[config.mk]
export PLATFORM = ihp-sg13g2
export DESIGN_NAME = gpout_arbiter
export DESIGN_NICKNAME = d
export VERILOG_FILES = /design/src/rtl/gpout_arbiter.sv
export SDC_FILE = /design/constraint.sdc
export NUM_CORES = 1
export LEC_CHECK = 0
export BUFFER_PORTS_ARGS = -buffer_cell sg13g2_buf_2
export CELL_PAD_IN_SITES_DETAIL_PLACEMENT = 2
export CELL_PAD_IN_SITES_GLOBAL_PLACEMENT = 2
export CORE_ASPECT_RATIO = 1.1
export CORE_UTILIZATION = 30
export CTS_CLUSTER_DIAMETER = 100
export CTS_CLUSTER_SIZE = 8
export DETAILED_ROUTE_END_ITERATION = 7
export GPL_TIMING_DRIVEN = 0
export PLACE_DENSITY_LB_ADDON = 0.1
export SYNTH_ARGS = -nofsm -noshare
export SYNTH_HDL_FRONTEND = slang
export SYNTH_SLANG_ARGS = --single-unit
[constraint.sdc]
create_clock -name i_clk -period 1.7 [get_ports i_clk]
set_input_delay 0.17 -clock i_clk [delete_from_list [all_inputs] [get_ports i_clk]]
set_output_delay 0.17 -clock i_clk [all_outputs]
set_load 0.05 [all_outputs]
[src/rtl/gpout_arbiter.sv]
// Round-robin arbiter sharing the GPO write channel among NUM_REQ requesters.
// Define GPOUT_ARBITER_BITMASK_EN to add per-requester bit masks (i_req_mask).
module gpout_arbiter #(
    parameter int unsigned NUM_REQ = 4,
    parameter int unsigned WIDTH   = 8,
    localparam int unsigned ID_W   = (NUM_REQ > 1) ? $clog2(NUM_REQ) : 1
) (
    input  logic                       i_clk,
    input  logic                       i_rst,
    input  logic [NUM_REQ-1:0]         i_req_valid,
    output logic [NUM_REQ-1:0]         o_req_ready,
    input  logic [NUM_REQ*WIDTH-1:0]   i_req_bits,
`ifdef GPOUT_ARBITER_BITMASK_EN
    input  logic [NUM_REQ*WIDTH-1:0]   i_req_mask,
`endif
    output logic                       o_gpo_valid,
    input  logic                       i_gpo_ready,
    output logic [WIDTH-1:0]           o_gpo_bits,
    output logic [ID_W-1:0]            o_gpo_id,
    output logic [WIDTH-1:0]           o_last_value
);

    logic [ID_W-1:0]  r_ptr;
    logic [ID_W-1:0]  ptr_next;
    logic [ID_W-1:0]  cand;
    logic [ID_W-1:0]  winner;
    logic             found;
    logic             free;
    logic             grant;
    logic [WIDTH-1:0] sel_bits;
    logic [WIDTH-1:0] merged;

    assign free  = !o_gpo_valid || i_gpo_ready;
    // Reset gates the grant so no requester sees a handshake that would be lost.
    assign grant = free && found && !i_rst;

    // Scan starting at r_ptr; the first valid requester wins.
    always_comb begin
        cand   = '0;
        winner = '0;
        found  = 1'b0;
        for (int unsigned i = 0; i < NUM_REQ; i++) begin
            cand = ID_W'((32'(r_ptr) + i) % NUM_REQ);
            if (!found && i_req_valid[cand]) begin
                winner = cand;
                found  = 1'b1;
            end
        end
    end

    always_comb begin
        o_req_ready = '0;
        if (grant) begin
            o_req_ready[winner] = 1'b1;
        end
    end

    assign ptr_next = (winner == ID_W'(NUM_REQ - 1)) ? '0 : winner + 1'b1;
    assign sel_bits = i_req_bits[winner*WIDTH +: WIDTH];

`ifdef GPOUT_ARBITER_BITMASK_EN
    logic [WIDTH-1:0] sel_mask;
    assign sel_mask = i_req_mask[winner*WIDTH +: WIDTH];
    // Only owned bits change; the rest come from the previously accepted value.
    assign merged   = (o_last_value & ~sel_mask) | (sel_bits & sel_mask);
`else
    assign merged   = sel_bits;
`endif

    always_ff @(posedge i_clk) begin
        if (i_rst) begin
            o_gpo_valid  <= 1'b0;
            o_gpo_bits   <= '0;
            o_gpo_id     <= '0;
            o_last_value <= '0;
            r_ptr        <= '0;
        end else if (grant) begin
            o_gpo_valid  <= 1'b1;
            o_gpo_bits   <= merged;
            o_gpo_id     <= winner;
            o_last_value <= merged;
            r_ptr        <= ptr_next;
        end else if (i_gpo_ready) begin
            o_gpo_valid  <= 1'b0;
        end
    end

endmodule

==> impl_metrics.sql, run 1 <==
INSERT INTO impl_metrics (metric_group, metric, value, unit) VALUES
('route', 'detailroute.via_count', '937', ''),
('power', 'total_power', '1.034', 'mW'),
('synth', 'yosys.area.top_type', 'dfrbpq_1', ''),
('placed_design', 'finalWeightedCongestion', '0.5584', ''),
('critical_path', 'worstSetupStartpointType', 'flip-flop', ''),
('route', 'antenna_left', '0', ''),
('sta', 'post-route-min-period', '1.629', 'ns'),
('critical_path', 'r2r_start', 'r_ptr[1]$_SDFFE_PP0P_', ''),
('critical_path', 'timing_worst_setup_path_type', 'reg -> out', ''),
('die', 'fp.dieW', '108.5', 'µm'),
('die', 'fp.dieH', '115.9', 'µm'),
('route', 'dr_wl_metal4', '69', 'µm'),
('critical_path', 'worst-path-max-fanout', '8', ''),
('synth', 'syn-cell-area', '1784', 'µm²'),
('sta', 'clock-skew-final', '0.002523', 'ns'),
('die', 'placement_rows', '21', ''),
('sta', 'worstMarginPinSlew', '0.3273', 'ns'),
('sta', 'final.period_utilization', '0.9581', ''),
('critical_path', 'cp-startpoint', 'r_ptr[1]$_SDFFE_PP0P_', ''),
('route', 'route.detailed.drc', '0', ''),
('route', 'drt-pass1-iter-count', '4', ''),
('sta', 'hold_viol_final', '0', ''),
('route', 'wl_metal2', '3117', 'µm'),
('clock_tree', 'cts-hold-fix-buffers', '0', ''),
('die', 'fp.dieArea', '12570', 'µm²'),
('critical_path', 'req_time_crit_path', '1.53', 'ns'),
('synth', 'synthTopCellsByArea', 'dfrbpq_1 (36%), mux4_1 (17%), mux2_1 (8.1%), nor2b_1 (6.6%), buf_8 (4.0%)', ''),
('synth', 'ys_types', '27', ''),
('synth', 'syn-mean-instance-area', '17.49', 'µm²'),
('die', 'io_count', '62', ''),
('die', 'initial_core_util', '0.3080', ''),
('grt', 'grt.overflow.total', '0', ''),
('sta', 'finalSetupViolations', '0', ''),
('clock_tree', 'cts-htree-levels', '1', ''),
('die', 'tapCellCount', '0', ''),
('synth', 'fraction_of_the_yosys_area_taken_by_sequential_cells', '0.3571', ''),
('finish', 'layout_common_cells', 'buf_2 (59), nor2b_1 (13), buf_1 (13), dfrbpq_1 (13), tiehi (13)', ''),
('synth', 'synth-warning-count', '1', ''),
('sta', 'grt_setup_unrepaired', 'true', ''),
('route', 'dr.first_iter.drc_count', '50', ''),
('finish', 'area.growth.synth_to_final', '44.25', '%'),
('hold_path', 'hold_path.class', 'in -> reg', ''),
('grt', 'grt_usage', '0.05930', ''),
('run', 'maxCapViolations', '0', ''),
('route', 'detail_route.wirelength', '5176', 'µm'),
('sta', 'max_fanout_violation_count', '0', ''),
('power', 'p_leak', '206.4', 'nW'),
('synth', 'synth.top_cell.area_share', '0.3571', ''),
('finish', 'final_common_cell', 'buf_2', ''),
('route', 'routedWlPerCell', '27.83', 'µm'),
('grt', 'grt_max_degree', '9', ''),
('clock_tree', 'root_buffer', 'buf_4', ''),
('placed_design', 'place_hpwl', '4445', 'µm'),
('sta', 'slew_violations', '0', ''),
('finish', 'post_route_cells_drive_above_1_share', '0.4194', ''),
('grt', 'grt_pass1_wl', '8143', 'µm'),
('grt', 'vias_in_the_first_global_route', '1078', ''),
('run_status', 'run_status', 'completed', ''),
('grt', 'antenna_violations_before_repair', '0', ''),
('clock_tree', 'numClockSinks', '13', ''),
('finish', 'final_nets', '226', ''),
('clock_tree', 'tritoncts', 'done', ''),
('hold_path', 'hold_start', 'i_gpo_ready', ''),
('clock_tree', 'clk-insertion-delay-late', '0.18', 'ns'),
('synth', 'synth-seq-cells', '13', ''),
('synth', 'synthesis.instances', '102', ''),
('clock_tree', 'clock_path_buffers', '2', ''),
('sta', 'worst_slew_margin_rel', '0.8695', ''),
('die', 'floorplan.core_area', '5792', 'µm²'),
('power', 'max-vdd-ir-drop', '0.001944', 'V'),
('synth', 'ys_dominant_reg_cell', 'dfrbpq_1', ''),
('sta', 'fmax', '0.6140', 'GHz'),
('clock_tree', 'clk_pin_slew', '0.05', 'ns'),
('critical_path', 'worstSetupEndpointType', 'output pin', ''),
('placed_design', 'number_of_i_o_port_buffers', '61', ''),
('clock_tree', 'cts-buffers-inserted', '3', ''),
('finish', 'antennaDiodeCount', '0', ''),
('power', 'cellPowerDensity', '402.0', 'nW/µm²'),
('route', 'vias_per_cell', '5.038', ''),
('route', 'dr_wl_metal3', '1988', 'µm'),
('finish', 'final_core_utilization', '0.4442', ''),
('critical_path', 'worstPathArrival', '1.46', 'ns');
## path summary, 6_finish.rpt
path	end	slack (ns)	cells after the start
worst min-delay path	o_gpo_valid$_SDFFE_PP0P_	0.22	4
worst min register to register	o_gpo_id[1]$_SDFFE_PP0P_	0.31	2
worst max-delay path	o_req_ready[1]	0.07	9
worst max register to register	o_gpo_bits[4]$_SDFFE_PP0P_	0.29	8
## final cells by class
type / instances / area, µm²
fill: 414 / 3219
multi-input combinational: 69 / 972.5
timing repair buffer: 68 / 642.3
sequential: 13 / 636.9
buffer: 13 / 145.2
tie: 13 / 94.35
clock buffer: 3 / 43.55
inverter: 6 / 32.66
clock inverter: 1 / 5.443
## cell families after synthesis
family                 Yosys count  synth area share
other                            1          0.004069
and+or+nand+nor                 45            0.2381
buffers and inverters           19           0.09970
DFF                             13            0.3571
AOI/OAI and AO/OA                8           0.04879
muxes                           16            0.2523
## stage by stage
| step | instance area, µm² | cells | hold slack (ns) | setup WS, ns | TNS [ns] |
|---|---|---|---|---|---|
| final | 2573 | 186 | 0.2152 | 0.07128 | 0 |
| after global routing | 2573 | 186 | 0.2465 | -0.03881 | -0.09241 |
| after CTS | 2546 | 185 | 0.2116 | 0.008784 | 0 |
| after detailed placement | 2460 | 180 | 0.2913 | -0.05225 | -0.05225 |
| after global placement | 2424 | 175 | 0.2901 | 0.3431 | 0 |
| after floorplan | 1871 | 114 | 0.3042 | 0.3136 | 0 |
## routing by layer
| layer | share of wire | global-route usage |
|---|---|---|
| Metal4 | 0.013 | 0 |
| Metal5 | 0 | 0 |
| Metal3 | 0.38 | 0.08065 |
| Metal2 | 0.60 | 0.1690 |
## state kept, by name (all words and copies together) (netlist names)
name / flops
o_gpo_bits: 8
o_gpo_id: 2
o_gpo_valid: 1
r_ptr: 2
## timing repair
action / CTS / global route
resized for setup: 7 / 4
pin swaps: 1 / 1
setup endpoints to repair: 4 / 4
setup buffers: 1 / 1
## power breakdown
part | internal (mW) | switching (mW)
clock | 0.0670 | 0.0713
sequential | 0.461 | 0.0155
combinational | 0.191 | 0.228
## cells in the mapped netlist, types with 2 or more instances
| master | instances |
|---|---|
| dfrbpq_1 | 13 |
| nor2b_1 | 13 |
| buf_1 | 9 |
| mux2_1 | 8 |
| mux4_1 | 8 |
| inv_1 | 6 |
| nor3_1 | 6 |
| nor2_1 | 5 |
| nand2b_1 | 4 |
| a21oi_1 | 3 |
| and2_1 | 3 |
| buf_8 | 3 |
| nand2_1 | 3 |
| a221oi_1 | 2 |
| a22oi_1 | 2 |
| nand2_2 | 2 |
| nor4_1 | 2 |
## critical path, cell delays in order (launching register included)
cell and delay (ns):
dfrbpq_1 0.19, buf_8 0.08, buf_2 0.11, or4_2 0.27
nand2_2 0.07, buf_8 0.09, buf_4 0.13, nand2_2 0.10
nor2_1 0.09, buf_4 0.14
Power figures use the tool's default switching activity.
==> inputs of run 2 (changes only) <==
--- a/config.mk
+++ b/config.mk
@@ -9,7 +9,8 @@
 export CELL_PAD_IN_SITES_DETAIL_PLACEMENT = 2
 export CELL_PAD_IN_SITES_GLOBAL_PLACEMENT = 2
 export CORE_ASPECT_RATIO = 1.1
-export CORE_UTILIZATION = 30
+export CORE_UTILIZATION = 31
+export CTS_BUF_LIST = sg13g2_buf_8
 export CTS_CLUSTER_DIAMETER = 100
 export CTS_CLUSTER_SIZE = 8
 export DETAILED_ROUTE_END_ITERATION = 7
==> impl_metrics.sql, run 2 (synthesized netlist as in run 1, its figures left out) <==
INSERT INTO impl_metrics (metric_group, metric, value, unit) VALUES
('placed_design', 'finalWeightedCongestion', '0.4868', ''),
('finish', 'final_nets', '225', ''),
('route', 'drt-pass1-iter-count', '4', ''),
('finish', 'antennaDiodeCount', '0', ''),
('run', 'maxCapViolations', '0', ''),
('clock_tree', 'tritoncts', 'done', ''),
('route', 'antenna_left', '0', ''),
('clock_tree', 'cts-htree-levels', '1', ''),
('critical_path', 'worst-path-max-fanout', '8', ''),
('finish', 'finish.instance_area', '2558', 'µm²'),
('critical_path', 'cp_slowest_cell', 'or4_2', ''),
('critical_path', 'timing.critical_path.max_delay_family', 'buffers and inverters', ''),
('sta', 'max_fanout_violation_count', '0', ''),
('die', 'placement_rows', '20', ''),
('die', 'initial_core_util', '0.3277', ''),
('sta', 'hold_viol_final', '0', ''),
('grt', 'vias_in_the_first_global_route', '1069', ''),
('clock_tree', 'cts-buffers-inserted', '3', ''),
('finish', 'max_flop_register', 'o_gpo_bits', ''),
('finish', 'layout_common_cells', 'buf_2 (64), nor2b_1 (13), dfrbpq_1 (13), tiehi (13), buf_1 (12)', ''),
('sta', 'worstMarginPinSlew', '0.2721', 'ns'),
('grt', 'grt_pass1_wl', '7912', 'µm'),
('grt', 'grt_max_degree', '9', ''),
('sta', 'final.period_utilization', '0.9454', ''),
('route', 'detailroute.via_count', '954', ''),
('critical_path', 'worstSetupStartpointType', 'flip-flop', ''),
('critical_path', 'cp.buffers_inverters', '5', ''),
('critical_path', 'req_time_crit_path', '1.53', 'ns'),
('die', 'floorplan.core_area', '5443', 'µm²'),
('die', 'fp.dieH', '114.6', 'µm'),
('finish', 'post_route_cells_drive_above_1_share', '0.4162', ''),
('sta', 'post-route-min-period', '1.607', 'ns'),
('sta', 'finalSetupViolations', '0', ''),
('clock_tree', 'clk_pin_slew', '0.03', 'ns'),
('die', 'io_count', '62', ''),
('sta', 'fmax', '0.6222', 'GHz'),
('clock_tree', 'clock_path_buffers', '2', ''),
('sta', 'slew_violations', '0', ''),
('finish', 'area.growth.synth_to_final', '43.44', '%'),
('die', 'tapCellCount', '0', ''),
('sta', 'clock-skew-final', '0.0007596', 'ns'),
('finish', 'largest_register_ffs', '8', ''),
('critical_path', 'timing_worst_setup_path_type', 'reg -> out', ''),
('sta', 'worst_slew_margin_rel', '0.8915', ''),
('finish', 'largestRegisters', 'o_gpo_bits (8), o_gpo_id (2), r_ptr (2)', ''),
('grt', 'grt.overflow.total', '0', ''),
('finish', 'final_common_cell', 'buf_2', ''),
('critical_path', 'worstPathArrival', '1.44', 'ns'),
('placed_design', 'number_of_i_o_port_buffers', '61', ''),
('route', 'detail_route.wirelength', '5321', 'µm'),
('critical_path', 'crit_path_cell_trace', 'buf_8 -> buf_2 -> or4_2 -> nand2_2 -> buf_8 -> buf_2 -> nand2_2 -> nor2_1 -> buf_2', ''),
('placed_design', 'place_hpwl', '4706', 'µm'),
('power', 'max-vdd-ir-drop', '0.001968', 'V'),
('critical_path', 'cpMostUsedCell', 'buf_2', ''),
('power', 'p_leak', '189.0', 'nW'),
('route', 'routedWlPerCell', '28.76', 'µm'),
('die', 'fp.dieArea', '12290', 'µm²'),
('critical_path', 'worstSetupEndpointType', 'output pin', ''),
('route', 'vias_per_cell', '5.157', ''),
('grt', 'grt_usage', '0.06026', ''),
('grt', 'antenna_violations_before_repair', '0', ''),
('placed_design', 'post_dp_cell_area', '2460', 'µm²'),
('clock_tree', 'root_buffer', 'buf_8', ''),
('clock_tree', 'clk-insertion-delay-late', '0.13', 'ns'),
('critical_path', 'cpPeakStageDelay', '0.27', 'ns'),
('hold_path', 'hold_path.class', 'in -> reg', ''),
('route', 'dr.first_iter.drc_count', '53', ''),
('placed_design', 'place_ws', '0.02377', 'ns'),
('run_status', 'run_status', 'completed', ''),
('power', 'cellPowerDensity', '433.0', 'nW/µm²'),
('die', 'fp.dieW', '107.3', 'µm'),
('route', 'route.detailed.drc', '0', ''),
('sta', 'finalWorstSetupSlack', '0.09290', 'ns'),
('clock_tree', 'numClockSinks', '13', '');
==> run 2: cell count changes in the layout (fill, tap and decap cells not counted) <==
cell	before	now
buf_4	9	1
buf_1	13	12
buf_2	59	64
buf_8	3	6
nor3_1	5	6
nor3_2	1	0
==> run 2: what timing repair did <==
action / CTS / global route
hold buffers: 0 / 0
gates resized for setup: 3 / 2
pin swaps: 0 / 2
setup buffers: 0 / 1
setup endpoints to repair: 4 / 4
endpoints found under the hold margin: 0 / 0
==> run 2: layout make-up <==
class | count | area [µm²]
fill | 382 | 2885
tie | 13 | 94.35
inverter | 6 | 32.66
timing repair buffer | 67 | 607.8
clock buffer | 3 | 70.76
buffer | 13 | 145.2
multi-input combinational | 69 | 965.3
sequential | 13 | 636.9
clock inverter | 1 | 5.443
==> run 2: through the flow <==
stage | cells | hold slack [ns] | util | power [mW] | TNS, ns
detailed placement | 180 | 0.2940 | 0.4520 | 0.8976 | 0
global route | 185 | 0.3017 | 0.4700 | 1.154 | -0.003146
CTS | 184 | 0.2804 | 0.4673 | 1.119 | -0.01376
floorplan | 114 | 0.3042 | - | 0.7690 | 0
finish | 185 | 0.2792 | 0.4700 | 1.108 | 0
global placement | 175 | 0.2930 | 0.4453 | 0.8814 | 0
==> run 2: power breakdown <==
part / switching, mW / total, mW / internal (mW)
Combinational: 0.227 / 0.413 / 0.186
Sequential: 0.0167 / 0.480 / 0.463
Clock: 0.0823 / 0.215 / 0.132
Total: 0.326 / 1.11 / 0.782
==> run 2: metal layers <==
layer	routed length, µm	up-vias	part of all wire	track usage
Metal5	0	-	0	0
Metal3	2042	4	0.38	0.08369
Metal2	3256	420	0.61	0.1675
Metal4	23	0	0.0043	0
Metal1	-	530	-	-
==> run 2: final timing paths <==
check	from	end	slack, ns	cells past startpoint
hold reg to reg	o_gpo_id[0]$_SDFFE_PP0P_	o_gpo_id[0]$_SDFFE_PP0P_	0.30	2
hold / removal	i_gpo_ready	o_gpo_valid$_SDFFE_PP0P_	0.28	4
setup / recovery	r_ptr[1]$_SDFFE_PP0P_	o_req_ready[3]	0.09	9
setup reg to reg	r_ptr[1]$_SDFFE_PP0P_	o_gpo_bits[3]$_SDFFE_PP0P_	0.28	9
==> run 2: worst min-delay path, cell delays in order <==
cell	delay, ns
buf_2	0.05
nor2b_1	0.04
nor2b_1	0.07
nor2_1	0.04
==> inputs of run 3 (changes only) <==
--- a/config.mk
+++ b/config.mk
@@ -9,6 +9,7 @@
 export CELL_PAD_IN_SITES_DETAIL_PLACEMENT = 2
 export CELL_PAD_IN_SITES_GLOBAL_PLACEMENT = 2
 export CORE_ASPECT_RATIO = 1.1
+export CORE_MARGIN = 18
 export CORE_UTILIZATION = 31
 export CTS_BUF_LIST = sg13g2_buf_8
 export CTS_CLUSTER_DIAMETER = 100
==> impl_metrics.sql, run 3 (synthesized netlist as in run 1, its figures left out) <==
INSERT INTO impl_metrics (metric_group, metric, value, unit) VALUES
('die', 'fp.dieH', '115.6', 'µm'),
('placed_design', 'place_hpwl', '4563', 'µm'),
('run_status', 'run_status', 'completed', ''),
('die', 'placement_rows', '20', ''),
('hold_path', 'hold_path.class', 'in -> reg', ''),
('critical_path', 'crit_path_cell_trace', 'buf_8 -> buf_2 -> nand2_2 -> a221oi_1 -> nor2_2 -> buf_8 -> buf_2 -> nor3_1 -> buf_4', ''),
('sta', 'hold_viol_final', '0', ''),
('clock_tree', 'cts-buffers-inserted', '3', ''),
('grt', 'vias_in_the_first_global_route', '1074', ''),
('critical_path', 'worst-path-max-fanout', '8', ''),
('route', 'dr_wl_metal4', '18', 'µm'),
('route', 'detail_route.wirelength', '5278', 'µm'),
('route', 'dr_wl_metal3', '2064', 'µm'),
('grt', 'grt_max_degree', '9', ''),
('route', 'wl_metal2', '3195', 'µm'),
('critical_path', 'cp_num_cells', '9', ''),
('clock_tree', 'clk_pin_slew', '0.03', 'ns'),
('route', 'antenna_left', '0', ''),
('finish', 'post_route_cells_drive_above_1_share', '0.4162', ''),
('grt', 'global_route.usage.metal2', '0.1633', ''),
('clock_tree', 'cts-htree-levels', '1', ''),
('sta', 'max_fanout_violation_count', '0', ''),
('critical_path', 'worstSetupStartpointType', 'flip-flop', ''),
('finish', 'max_flop_register', 'o_gpo_bits', ''),
('sta', 'post-route-min-period', '1.606', 'ns'),
('power', 'max-vdd-ir-drop', '0.003380', 'V'),
('finish', 'area.growth.synth_to_final', '44.05', '%'),
('die', 'fp.dieW', '108.3', 'µm'),
('sta', 'fmax', '0.6226', 'GHz'),
('route', 'route.detailed.drc', '0', ''),
('placed_design', 'number_of_i_o_port_buffers', '61', ''),
('sta', 'slew_violations', '0', ''),
('critical_path', 'worstSetupEndpointType', 'output pin', ''),
('clock_tree', 'root_buffer', 'buf_8', ''),
('finish', 'final_nets', '225', ''),
('finish', 'largestRegisters', 'o_gpo_bits (8), o_gpo_id (2), r_ptr (2)', ''),
('route', 'vias_per_cell', '5.103', ''),
('critical_path', 'req_time_crit_path', '1.53', 'ns'),
('critical_path', 'cp_slowest_cell', 'a221oi_1', ''),
('sta', 'clock-skew-final', '0.001692', 'ns'),
('run', 'maxCapViolations', '0', ''),
('die', 'initial_core_util', '0.3277', ''),
('grt', 'most_congested_layer_reported_by_global_routing', 'Metal2', ''),
('finish', 'layout_common_cells', 'buf_2 (62), nor2b_1 (13), dfrbpq_1 (13), tiehi (13), buf_1 (12)', ''),
('route', 'drt-pass1-iter-count', '2', ''),
('power', 'p_leak', '188.9', 'nW'),
('critical_path', 'worstRegToRegCells', '9', ''),
('clock_tree', 'clock_path_buffers', '2', ''),
('die', 'floorplan.core_area', '5443', 'µm²'),
('clock_tree', 'tritoncts', 'done', ''),
('grt', 'antenna_violations_before_repair', '0', ''),
('critical_path', 'timing_worst_setup_path_type', 'reg -> out', ''),
('critical_path', 'cp.buffers_inverters', '5', ''),
('placed_design', 'finalWeightedCongestion', '0.5668', ''),
('grt', 'grt_pass1_wl', '8020', 'µm'),
('grt', 'grt_usage', '0.05828', ''),
('route', 'detailroute.via_count', '944', ''),
('grt', 'metal3_usage', '0.08092', ''),
('power', 'cellPowerDensity', '431.8', 'nW/µm²'),
('finish', 'antennaDiodeCount', '0', ''),
('finish', 'final_common_cell', 'buf_2', ''),
('sta', 'worstMarginPinSlew', '0.2796', 'ns'),
('route', 'routedWlPerCell', '28.53', 'µm'),
('die', 'fp.dieArea', '12520', 'µm²'),
('grt', 'grt.overflow.total', '0', ''),
('hold_path', 'worst_hold_path.num_cells', '4', ''),
('sta', 'worst_slew_margin_rel', '0.8885', ''),
('critical_path', 'timing.critical_path.max_delay_family', 'buffers and inverters', ''),
('critical_path', 'worstPathArrival', '1.44', 'ns'),
('finish', 'largest_register_ffs', '8', ''),
('critical_path', 'cpPeakStageDelay', '0.20', 'ns'),
('clock_tree', 'numClockSinks', '13', ''),
('route', 'dr.first_iter.drc_count', '49', ''),
('die', 'tapCellCount', '0', ''),
('sta', 'fin_setup_tns', '0', 'ns'),
('finish', 'finish.instance_area', '2569', 'µm²'),
('placed_design', 'post_dp_cell_area', '2460', 'µm²'),
('sta', 'finalSetupViolations', '0', ''),
('sta', 'grt_setup_unrepaired', 'true', ''),
('grt', 'groute.layer.metal4.usage', '0', ''),
('sta', 'hold_slack', '0.2800', 'ns'),
('clock_tree', 'clk-insertion-delay-late', '0.13', 'ns'),
('die', 'io_count', '62', ''),
('sta', 'final.period_utilization', '0.9448', '');
run 3: path summary, 6_finish.rpt:
kind	endpoint	startpoint	slack [ns]
max reg2reg	o_gpo_bits[3]$_SDFFE_PP0P_	r_ptr[1]$_SDFFE_PP0P_	0.28
max	o_req_ready[0]	r_ptr[1]$_SDFFE_PP0P_	0.09
min reg2reg	o_gpo_id[0]$_SDFFE_PP0P_	o_gpo_id[0]$_SDFFE_PP0P_	0.31
min	o_gpo_valid$_SDFFE_PP0P_	i_gpo_ready	0.28
run 3: layout make-up:
cell class	count	area [µm²]
plain buffers	13	145.2
fillers	380	2874
clock buffers	3	70.76
flip-flops and latches	13	636.9
inverters	6	32.66
clock inverters	1	5.443
multi-input cells	69	965.3
tie cells	13	94.35
repair buffers	67	618.7
run 3: worst reg2reg max path: cells and delay by family (launching register included):
| family | cells | stage delay (ns) |
|---|---|---|
| muxes | 2 | 0.32 |
| DFF | 1 | 0.19 |
| AOI/OAI and AO/OA | 1 | 0.20 |
| buffers and inverters | 4 | 0.44 |
| and+or+nand+nor | 2 | 0.16 |
run 3: where the power goes:
part           switching (mW)  internal (mW)
sequential             0.0157          0.463
clock                  0.0813          0.132
combinational           0.229          0.188
run 3: per-stage QoR:
stage | worst slack [ns] | power (mW) | std cells | utilization
2_1_floorplan | 0.3136 | 0.7690 | 114 | -
3_5_place_dp | 0.007254 | 0.8967 | 180 | 0.4520
6_report | 0.09380 | 1.109 | 185 | 0.4720
3_3_place_gp | 0.3433 | 0.8804 | 175 | 0.4453
5_1_grt | -0.005142 | 1.160 | 185 | 0.4720
4_1_cts | -0.02166 | 1.120 | 184 | 0.4683
run 3: routing by layer:
metal	up-vias	part of all wire
Metal1	524	-
Metal2	416	0.61
Metal3	4	0.39
Metal4	0	0.0034
Metal5	-	0
run 3: repair_timing:
item | 4_1_cts | 5_1_grt
hold buffers | 0 | 0
pin swaps | 0 | 1
gates resized for setup | 4 | 3
endpoints found under the setup margin | 4 | 4
setup buffers | 0 | 1
cloned | 0 | 0
